**config.mk**
```make
export PLATFORM = asap7
export DESIGN_NAME = fp_norm_pack
export DESIGN_NICKNAME = d
export VERILOG_FILES = /design/src/rtl/fp_pkg.sv /design/src/rtl/tc25.sv /design/src/rtl/fp_norm_pack.sv
export SDC_FILE = /design/constraint.sdc
export NUM_CORES = 1
export LEC_CHECK = 0
export BUFFER_PORTS_ARGS = -buffer_cell BUFx2_ASAP7_75t_R
export CAP_MARGIN = 40
export CORE_MARGIN = 1
export CORE_UTILIZATION = 55
export CORNER = TC
export DETAILED_ROUTE_END_ITERATION = 10
export GPL_TIMING_DRIVEN = 0
export PLACE_DENSITY = 0.79
export SLEW_MARGIN = 20
export SYNTH_ARGS = -nofsm -noshare
export SYNTH_HDL_FRONTEND = slang
export SYNTH_SLANG_ARGS = --single-unit
```
**constraint.sdc**
```tcl
# times in ps, capacitances in fF
create_clock -name clk -period 520 [get_ports clk]
set_input_delay 130 -clock clk [delete_from_list [all_inputs] [get_ports clk]]
set_output_delay 130 -clock clk [all_outputs]
set_load 0.5 [all_outputs]
```
**src/rtl/fp_pkg.sv**
```systemverilog
// Shared definitions for the floating-point add/subtract back end:
// state encoding, format widths and the IEEE-754 single-precision packer.
package fp_pkg;

    typedef enum logic [1:0] {
        IDLE = 2'd0,
        NORM = 2'd1,
        DONE = 2'd2
    } state_t;

    localparam int FP_BIAS = 127;
    localparam int EXP_MAX = 255;
    localparam int MANT_W  = 23;
    localparam int EXP_W   = 8;
    localparam int IEXP_W  = 10;

    function automatic logic [31:0] pack_fp(input logic sign,
                                            input logic [EXP_W-1:0] exp,
                                            input logic [MANT_W-1:0] frac);
        return {sign, exp, frac};
    endfunction

    function automatic logic [31:0] pack_inf(input logic sign);
        return {sign, 8'hFF, 23'h000000};
    endfunction

endpackage

```
**src/rtl/tc25.sv**
```systemverilog
// 25-bit two's-complement negation shared by the operand and result converters.
module tc25 (
    input  logic [24:0] a,
    output logic [24:0] y
);

    assign y = (~a) + 25'd1;

endmodule

```
**src/rtl/fp_norm_pack.sv**
```systemverilog
// Converts a two's-complement mantissa sum to sign-magnitude, normalises it
// one bit per cycle and packs a single-precision word behind valid/ready.
module fp_norm_pack
    import fp_pkg::*;
(
    input  logic        clk,
    input  logic        rst,
    input  logic        in_valid,
    output logic        in_ready,
    input  logic [24:0] sum,
    input  logic [7:0]  exp_in,
    output logic        out_valid,
    input  logic        out_ready,
    output logic [31:0] result,
    output logic        ovf,
    output logic        unf
);

    state_t      state_r;
    logic        sign_r;
    logic [24:0] mag_r;
    logic [9:0]  exp_r;

    logic [24:0] neg_s;
    logic [24:0] mag_in_s;
    logic [9:0]  exp_inc_s;
    logic [9:0]  exp_dec_s;

    tc25 u_tc25 (
        .a (sum),
        .y (neg_s)
    );

    // -2^24 negates to itself, which reads correctly as an unsigned 2^24.
    assign mag_in_s  = sum[24] ? neg_s : sum;
    assign exp_inc_s = exp_r + 10'd1;
    assign exp_dec_s = exp_r - 10'd1;

    // Control FSM; every output is registered and updated alongside the state.
    always_ff @(posedge clk) begin
        if (rst) begin
            state_r   <= IDLE;
            in_ready  <= 1'b0;
            out_valid <= 1'b0;
            result    <= 32'h0000_0000;
            ovf       <= 1'b0;
            unf       <= 1'b0;
            sign_r    <= 1'b0;
            mag_r     <= 25'd0;
            exp_r     <= 10'd0;
        end else begin
            case (state_r)
                IDLE: begin
                    in_ready <= 1'b1;
                    if (in_valid && in_ready) begin
                        sign_r   <= sum[24];
                        mag_r    <= mag_in_s;
                        exp_r    <= {2'b00, exp_in};
                        in_ready <= 1'b0;
                        state_r  <= NORM;
                    end
                end
                NORM: begin
                    if (mag_r == 25'd0) begin
                        result    <= 32'h0000_0000;
                        ovf       <= 1'b0;
                        unf       <= 1'b0;
                        out_valid <= 1'b1;
                        state_r   <= DONE;
                    end else if (mag_r[24]) begin
                        // Carry out of the adder: one right shift always restores bit 23.
                        mag_r     <= mag_r >> 1;
                        exp_r     <= exp_inc_s;
                        unf       <= 1'b0;
                        out_valid <= 1'b1;
                        state_r   <= DONE;
                        if (exp_inc_s >= 10'd255) begin
                            result <= pack_inf(sign_r);
                            ovf    <= 1'b1;
                        end else begin
                            result <= pack_fp(sign_r, exp_inc_s[7:0], mag_r[23:1]);
                            ovf    <= 1'b0;
                        end
                    end else if (mag_r[23]) begin
                        out_valid <= 1'b1;
                        state_r   <= DONE;
                        if (exp_r >= 10'd255) begin
                            result <= pack_inf(sign_r);
                            ovf    <= 1'b1;
                            unf    <= 1'b0;
                        end else if (exp_r == 10'd0) begin
                            result <= pack_fp(sign_r, 8'h00, 23'h000000);
                            ovf    <= 1'b0;
                            unf    <= 1'b1;
                        end else begin
                            result <= pack_fp(sign_r, exp_r[7:0], mag_r[22:0]);
                            ovf    <= 1'b0;
                            unf    <= 1'b0;
                        end
                    end else if (exp_r <= 10'd1) begin
                        result    <= pack_fp(sign_r, 8'h00, 23'h000000);
                        ovf       <= 1'b0;
                        unf       <= 1'b1;
                        out_valid <= 1'b1;
                        state_r   <= DONE;
                    end else begin
                        mag_r <= mag_r << 1;
                        exp_r <= exp_dec_s;
                    end
                end
                DONE: begin
                    if (out_ready) begin
                        out_valid <= 1'b0;
                        in_ready  <= 1'b1;
                        state_r   <= IDLE;
                    end else begin
                        out_valid <= 1'b1;
                    end
                end
                default: begin
                    state_r   <= IDLE;
                    in_ready  <= 1'b0;
                    out_valid <= 1'b0;
                end
            endcase
        end
    end

endmodule

```
== Yosys cells after proc, flatten, opt, wreduce, memory -nomap -nowiden ==
Index checks and enable logic that the tools add are counted.
Widths: inputs -> output; s select.

* Logic and storage cells: 87
* Bits in read-only memories: 0
* Bits in latches: 0
* RAM bits: 0
* Input bits: 37
* Output and inout port bits: 36
* Bits in registers: 74
* Memories kept: 0

* Reductions and logical operators: 13
* Shift operators: 0
* Equality and inequality tests: 8
* Div/mod/pow operators: 0
* Add/subtract/negate cells: 3
* Bitwise operators: 3
* Muxes and demuxes: 47
* Multiply operators: 0
* Magnitude comparators: 3

{| class="wikitable"
|+ Operator list
! operator !! number
|-
| $mux 32 || 4
|-
| $mux 31 || 3
|-
| $mux 25 || 3
|-
| $mux 24 || 3
|-
| $mux 10 || 5
|-
| $pmux 25 s2 || 1
|-
| $add 25x1->25 const B || 1
|-
| $logic_not 25->1 || 1
|-
| $not 25->25 || 1
|-
| $ge 10x8->1 const B || 2
|-
| $pmux 10 s2 || 1
|-
| $mux 1 || 18
|-
| $mux 2 || 6
|-
| $add 10x1->10 const B || 1
|-
| $le 10x1->1 const B || 1
|-
| $logic_not 10->1 || 1
|-
| $sub 10x1->10 const B || 1
|-
| $reduce_and 2->1 || 4
|-
| $ne 2x2->1 const B || 3
|-
| $ne 3x3->1 const B || 2
|-
| $pmux 1 s3 || 2
|-
| $pmux 2 s3 || 1
|-
| $reduce_and 3->1 || 2
|-
| $ne 5x5->1 const B || 1
|-
| 8 further kinds || 9
|}

== Longest topological paths before layout ==
Gate-level depths: netlist (run 1).

* Depth after elaboration: 6
* Mapped depth: 9

== Cells and area by module ==
A second synthesis (run 1) with hierarchy kept.

* Cell total of the unflattened synthesis: 691
* Area, all modules: 91.767 µm²

{| class="wikitable"
|+ Modules (own cells, without submodules)
! module !! cells each !! area an instance (µm²) !! instances
|-
| fp_norm_pack || 635 || 85.206 || 1
|-
| tc25 || 56 || 6.561 || 1
|}

== Worst setup path after synthesis (run 1) ==
No wires, ideal clock.

* Path type: input to register
* Start: input sum[2]
* End: register mag_r[22]
* Arrival: 352.0 ps
* Required time: 498.7 ps
* Path buffers: 2
* Path slack: 146.7 ps
* Stages: 7
* Cells stage by stage: OR5x1 BUFx2 OR5x1 BUFx2 OR3x1 AO32x1 OAI22x1

* Word-level cells in the longest chain between the ends: 5

{| class="wikitable"
|+ RTL lines
! element !! RTL line !! text
|-
| from (decl) || fp_norm_pack.sv:10 || <nowiki>input logic [24:0] sum,</nowiki>
|-
| $not 25->25 || tc25.sv:7 || <nowiki>assign y = (~a) + 25'd1;</nowiki>
|-
| $add 25x1->25 || tc25.sv:7 ||
|-
| $mux 25 || fp_norm_pack.sv:35 || <nowiki>assign mag_in_s = sum[24] ? neg_s : sum;</nowiki>
|-
| $mux 25 || fp_norm_pack.sv:55 || <nowiki>if (in_valid && in_ready) begin</nowiki>
|-
| $pmux 25 s2 || fp_norm_pack.sv:52 || <nowiki>case (state_r)</nowiki>
|-
| to (signal assigned) || fp_norm_pack.sv:57 || <nowiki>mag_r <= mag_in_s;</nowiki>
|-
| to (signal assigned) || fp_norm_pack.sv:72 || <nowiki>mag_r <= mag_r >> 1;</nowiki>
|-
| to (signal assigned) || fp_norm_pack.sv:107 || <nowiki>mag_r <= mag_r << 1;</nowiki>
|-
| to (decl) || fp_norm_pack.sv:21 || <nowiki>logic [24:0] mag_r;</nowiki>
|}

No other way between the ends. The select of a mux whose other input is x is not followed.
A chain may end at the register's enable or synchronous reset.

== Worst setup path after layout (run 1) ==
* Start: register exp_r[4]
* End: register mag_r[3]

* Word-level cells in the longest chain between the ends: 3

{| class="wikitable"
|+ RTL lines
! element !! RTL line !! text
|-
| from (decl) || fp_norm_pack.sv:22 || <nowiki>logic [9:0] exp_r;</nowiki>
|-
| from (signal assigned) || fp_norm_pack.sv:58 || <nowiki>exp_r <= {2'b00, exp_in};</nowiki>
|-
| from (signal assigned) || fp_norm_pack.sv:73 || <nowiki>exp_r <= exp_inc_s;</nowiki>
|-
| from (signal assigned) || fp_norm_pack.sv:108 || <nowiki>exp_r <= exp_dec_s;</nowiki>
|-
| $le 10x1->1 || fp_norm_pack.sv:100 || <nowiki>end else if (exp_r <= 10'd1) begin</nowiki>
|-
| $ne 3x3->1 (no line) || - ||
|-
| $reduce_and 5->1 (no line) || - ||
|}

No other way between the ends.

==> results of run 1 <==
## cell usage in the layout (no fill, tap or decap), types with 21 or more instances in the layout
| master | Yosys | layout |
|---|---|---|
| DFFHQNx1 | 74 | 74 |
| OAI21x1 | 33 | 33 |
| OA21x2 | 34 | 34 |
| AO21x1 | 51 | 51 |
| OR4x1 | 48 | 48 |
| AND2x2 | 22 | 22 |
| OR3x1 | 36 | 36 |
| INVx1 | 72 | 72 |
| BUFx2 | 55 | 126 |
| OA211x2 | 44 | 44 |
| AOI211x1 | 21 | 21 |
## stage by stage
step / hold slack (ps) / worst slack [ps] / total power (W) / std cells / cell area, µm²
final: 58.7 / 160 / 0.000829 / 889 / 99.5
after global routing: 61.8 / 158 / 0.000848 / 889 / 99.5
after CTS: 59.3 / 168 / 0.000821 / 889 / 99.5
after detailed placement: 59.5 / 105 / 0.000660 / 873 / 96.4
after global placement: 59.5 / 105 / 0.000654 / 873 / 96.4
after floorplan: 56.7 / 147 / 0.000588 / 710 / 88.5
## worst max-delay path: cells and delay by family (launching register included)
| kind | cells | cell delay [ps] |
|---|---|---|
| buf+inv | 2 | 53 |
| simple gates | 2 | 114 |
| flops | 1 | 81 |
| compound gates | 3 | 94 |
## area by class of cell
class / instances / area, µm²
sequential: 74 / 21.6
clock buffer: 12 / 2.23
timing repair buffer: 71 / 5.18
inverter: 72 / 3.15
buffer: 75 / 6.60
tap: 92 / 2.68
multi-input combinational: 489 / 57.2
clock inverter: 4 / 0.904
fill: 836 / 57.4
## path summary, 6_finish.rpt
check | startpoint | to | slack [ps]
max | exp_r[4] | mag_r[3] | 160
min | result[30] | result[30] | 59
min reg2reg | result[30] | result[30] | 59
max reg2reg | exp_r[4] | mag_r[3] | 160
## cells by family after synthesis
group                     Yosys count  share of synthesized area
buffers and inverters             147                      0.110
AOI/OAI and AO/OA                 266                      0.385
DFF                                74                      0.244
and+or+nand+nor                   210                      0.238
xor gates and xnor gates           13                     0.0236
## power by group through the flow
stage / logic, W / registers, W / clock network, W
2_1_floorplan: 0.000334 / 0.000255 / 0
3_3_place_gp: 0.000393 / 0.000261 / 0
3_5_place_dp: 0.000398 / 0.000262 / 0
4_1_cts: 0.000400 / 0.000254 / 0.000167
5_1_grt: 0.000418 / 0.000256 / 0.000174
6_report: 0.000405 / 0.000255 / 0.000168
## per-layer routing
layer	part of all wire	GRT usage
M7	0	0
M2	0.35	0.295
M5	0.037	0.0384
M3	0.48	0.257
M4	0.14	0.0370
M6	0.00043	0
## flip-flops by register name (all words and copies together), names as in the netlist
| register | flops |
|---|---|
| exp_r | 10 |
| in_ready | 1 |
| mag_r | 25 |
| out_valid | 1 |
| ovf | 1 |
| result | 32 |
| sign_r | 1 |
| state_r | 2 |
| unf | 1 |
==> impl_results.md, run 1 <==
* # DRC at 0
* Max FO, Critical Path at 10
* Die Height at 14.7 µm
* WP data required at 575 ps
* PortBufs at 71
* Crit path kind: reg -> reg
* Unrepaired setup endpoints after global routing: no
* Min-delay worst type: reg -> reg
* Detailed Route WL at about 2300 µm
* Post-synth ARST share at 0
* # rows at between 40 and 50
* Max_cap viols at 0
* FF+latch count, synth at 74
* CTS Sinks at 74
* Relative slew slack at 0.695
* Post-CTS setup buffers at 0
* First-pass GRT wire length at approximately 3500 µm
* Post-synthesis sequential area ratio at 0.244
* Slew Limit Fails at 0
* Mapped Area at ~90 µm²
* Net Sw Power at ~0.00033 W
* Most frequent cells after synthesis: 74 x DFFHQNx1, 72 x INVx1, 55 x BUFx2
* Int Power at 0.000502 W
* Skew-Pair Late Insertion Delay at between 60 and 70 ps
* Die area at roughly 220 µm²
* Clk network pwr share at 0.203
* First-pass detailed-route iteration total at 4
* Hpwl dp at between 1500 and 2000 µm
* Avg WL per Cell at approximately 2.6 µm
* Crit start category: flip-flop
* Final net count at between 800 and 900
* Crit path time final at 360 ps
* Most frequent CP cell: BUFx6f
* Routed vias at 7741
* Final core utilization at 0.634
* Initial DRC Count at 251
* Io pins at 73
* Fmax at between 2000 and 3000 MHz
* TritonCTS clock tree: built
* Syn_nets at ~750
* Post-route clock period utilization at 0.692
* Final-report hold violation count at 0
* Netlist cell types at between 40 and 50
* Root Driver: BUFx4
* Inserted Clock Buffers at 9
* VDD IR max at 0.00239 V
* PwrDens at between 8000 and 9000 nW/µm²
* Wire length on M2 at ~800 µm
* Sw Ratio at 0.395
* Layout area overhead at 12.4%
* Final clock skew at ~5.1 ps
* Core Region at around 160 µm²
* Avg Cell Area, Syn at 0.125 µm²
* R2R cell count at 7
* Main flop type after synthesis: DFFHQNx1
* Hold Buf Count CTS at 0
* Worst path slowest cell: DFFHQNx1
* Gr ovfl total at 0
* Vias per inst at 8.71
* Share of layout cells above drive strength 1 at 0.395
* Worst path max stage delay at a little over 80 ps
* Synthesis Warnings at 1
* Final setup vio count at 0
* Post-synth top area share at 0.244
* CTS-repair resized insts at 0
* Worst-Margin Slew at 97.7 ps
* Crit. End Element: flip-flop
* Largest net degree at the start of global routing at 16
* M4 wire length at around 320 µm
* Logic pwr share at 0.489
* Hold path cells at 1
* H-tree depth at 3
* Register clock-pin slew on the reported worst setup and hold paths at 28 ps
* Top-count cell post-synth: DFFHQNx1
* Die width at 14.7 µm
* Vias in the first global route at between 6000 and 7000
* Critical-path cell list: AND4x2 -> AND5x2 -> OA21x2 -> BUFx6f -> AO21x1 -> BUFx6f -> OA211x2
* Post-route setup TNS at 0 ps
* Clock tree buffer depth at 2
* Area contributors post-synth: DFFHQNx1 24%, OA211x2 5.8%, OR4x1 5.5%
* Total GRT Usage at 0.129
* Synthesized instance count at a little over 700
* Routed Antenna Nets at 0
* Synth area leader: DFFHQNx1
* Ant diodes at 0
* CP arrival at between 400 and 500 ps
* Leakage at just under 90 nW
* Starting Density at 0.564
* RD Place Congestion at between 0.6 and 0.7
* WL M3 at around 1100 µm
* Status: finished clean
* Reg power frac at 0.308
No activity file was read; power rests on OpenSTA's default activity.
==> inputs of run 2 (changes only) <==
Settings changed: ABC_AREA from default to 1, PLACE_DENSITY 0.79 to 0.82.
Clock period 520 ps to 328 ps, I/O delays scaled along.
==> impl_results.md, run 2 <==
* Top Registers: result x32, mag_r x25, exp_r x10
* Net Sw Power at about 0.00069 W
* Area contributors post-synth: DFFHQNx1 22%, OAI21x1 12%, AOI21x1 12%
* Syn_nets at just under 900
* Largest net degree at the start of global routing at 12
* Synth area leader: DFFHQNx1
* Final clock skew at 4.54 ps
* Logic pwr share at 0.592
* Design Area, Final at between 100 and 150 µm²
* Int Power at a little over 0.0008 W
* # DRC at 0
* Avg Cell Area, Syn at around 0.11 µm²
* Crit path time final at ~320 ps
* Min-delay worst type: in -> reg
* Detailed Route WL at 2010 µm
* Worst path max stage delay at a little over 50 ps
* # rows at 48
* Post-DP Area at 104 µm²
* Register clock-pin slew on the reported worst setup and hold paths at between 20 and 25 ps
* Post-route clock period utilization at 0.976
* WHS at between 40 and 50 ps
* Die width at around 15 µm
* Critical-path cell list: BUFx2 -> AND2x2 -> NAND2x1 -> NOR2x1 -> NAND2x1 -> AOI21x1 -> BUFx2 -> OR3x1 -> AOI21x1
* Final net count at roughly 990
* Netlist cell types at 32
* Inserted Clock Buffers at 9
* Simple-Gate Fraction of Synth Area at 0.335
* Main combinational cell family by area after synthesis: simple AND/OR/NAND/NOR gates
* Share of layout cells above drive strength 1 at 0.267
* Die area at about 230 µm²
* Core Region at 171 µm²
* Post-synthesis sequential area ratio at 0.225
* Io pins at 73
* Buf+Inv Stages, Crit Path at 2
* Routed vias at slightly above 7000
* Ant diodes at 0
* Synthesized instance count at between 800 and 900
* Leakage at just under 100 nW
* Initial DRC Count at ~130
* Clock tree buffer depth at 2
* Compound-Gate Fraction of Synth Area at 0.323
* FF+latch count, synth at 74
* PwrDens at 13900 nW/µm²
* First-pass detailed-route iteration total at 3
* Post-synth ARST share at 0
* CP delay by family, top: simple AND/OR/NAND/NOR gates
* Final-report hold violation count at 0
* Most frequent cells after synthesis: 129 x NAND2x1, 116 x NOR2x1, 104 x INVx1
* Status: finished clean
* Total GRT Usage at 0.106
* Mapped Area at 96.0 µm²
* Post-synth top area share at 0.225
* Skew-Pair Late Insertion Delay at 64 ps
* Die Height at around 15 µm
* Layout area overhead at 12.0%
* Crit. End Element: flip-flop
* Final setup vio count at 0
* Clk network pwr share at 0.125
* Biggest register: result
* Hpwl dp at 1640 µm
* Synthesis Warnings at 1
* VDD IR max at ~0.005 V
* Worst-Margin Slew at 96.2 ps
* Xor and xnor fraction of the mapped netlist area at 0.0117
* First-pass GRT wire length at 3130 µm
* Post-route insts no fill at 1054
* Relative slew slack at 0.699
* CTS Sinks at 74
* Slew Limit Fails at 0
* Avg WL per Cell at 1.90 µm
* Root Driver: BUFx4
* Vias in the first global route at roughly 6400
* Fill count at roughly 970
* RD Place Congestion at between 0.6 and 0.7
* TritonCTS clock tree: built
* Max_cap viols at 0
* Reg power frac at 0.283
* Leading cell type in the layout, fill and taps excluded: NAND2x1
* Sw Ratio at 0.463
* Gr ovfl total at 0
* Post-synthesis adder-cell area fraction at 0
* Top-count cell post-synth: NAND2x1
* Crit path kind: reg -> reg
* Starting Density at 0.562
* Post-route setup TNS at 0 ps
* Crit start category: flip-flop
* Largest register FFs at 32
* Fmax at about 3100 MHz
* CP arrival at 370 ps
* Routed Antenna Nets at 0
* Max FO, Critical Path at 10
* H-tree depth at 3
* Hold Buf Count CTS at 0
* Main flop type after synthesis: DFFHQNx1
* Vias per inst at 6.80
* WP data required at between 300 and 400 ps
* Most frequent cells in the layout: 128 x NAND2x1, 116 x NOR2x1, 102 x INVx1, 102 x OAI21x1, 100 x AOI21x1
* Worst path slowest cell: DFFHQNx1
* Placed cell count at a little over 1000
* PortBufs at just over 70
[run 2: changes by cell type in the layout (fill, tap and decap cells not counted), moves of 30 or more]
| cell | before | now |
|---|---|---|
| OAI21x1 | 33 | 102 |
| AOI21x1 | 12 | 100 |
| OR4x1 | 48 | 7 |
| NAND2x1 | 15 | 128 |
| INVx1 | 72 | 102 |
| NOR2x1 | 13 | 116 |
| OA211x2 | 44 | 3 |
[run 2: cell type report]
type	count	area (µm²)	area share
Buffer	52	5.29	0.0492
Clock buffer	15	1.79	0.0167
Inverter	107	4.80	0.0446
Multi-Input combinational cell	621	64.5	0.599
Sequential cell	74	21.6	0.201
Tap cell	96	2.80	0.0260
Timing Repair Buffer	89	6.81	0.0633
[run 2: tightest hold or removal path, stage by stage]
cell,delay (ps)
BUFx2,19
AO21x1,17
NOR2x1,8
[run 2: final timing paths]
path	endpoint	startpoint	slack, ps	cells after the start
max	mag_r[24]	mag_r[23]	8	9
min reg2reg	mag_r[0]	mag_r[0]	62	1
max reg2reg	mag_r[24]	mag_r[23]	8	9
min	mag_r[1]	rst	46	3
[run 2: cells by family after synthesis]
group                     count (synthesis)
DFF                                      74
AOI/OAI and AO/OA                       277
buffers and inverters                   159
xor gates and xnor gates                  7
and+or+nand+nor                         337
[run 2: power by group through the flow]
| stage | combinational, W | clock [W] | sequential (W) |
|---|---|---|---|
| global route | 0.000926 | 0.000197 | 0.000427 |
| CTS | 0.000863 | 0.000188 | 0.000423 |
| detailed placement | 0.000847 | 0 | 0.000436 |
| finish | 0.000887 | 0.000188 | 0.000424 |
| global placement | 0.000841 | 0 | 0.000435 |
| floorplan | 0.000736 | 0 | 0.000428 |
[run 2: timing repair]
action	CTS	global route
endpoints found under the setup margin	54	56
pin swaps	1	4
resized for setup	1	4
setup buffers	5	13
[run 2: per-stage QoR]
stage               utilization  setup slack, ps  total power, W
finish                    0.630             7.72         0.00150
global route              0.630           -0.677         0.00155
CTS                       0.622            0.991         0.00147
detailed placement        0.609            -18.6         0.00128
global placement          0.609            -17.3         0.00128
floorplan                     -             9.49         0.00116
[run 2: layer usage]
metal | wire length (µm) | track usage | vias up
M4 | 249 | 0.0280 | 41
M3 | 915 | 0.199 | 415
M6 | 1 | 0 | 0
M2 | 801 | 0.271 | 3766
M1 | - | - | 2946
M5 | 38 | 0.0211 | 2
M7 | 0 | 0 | -
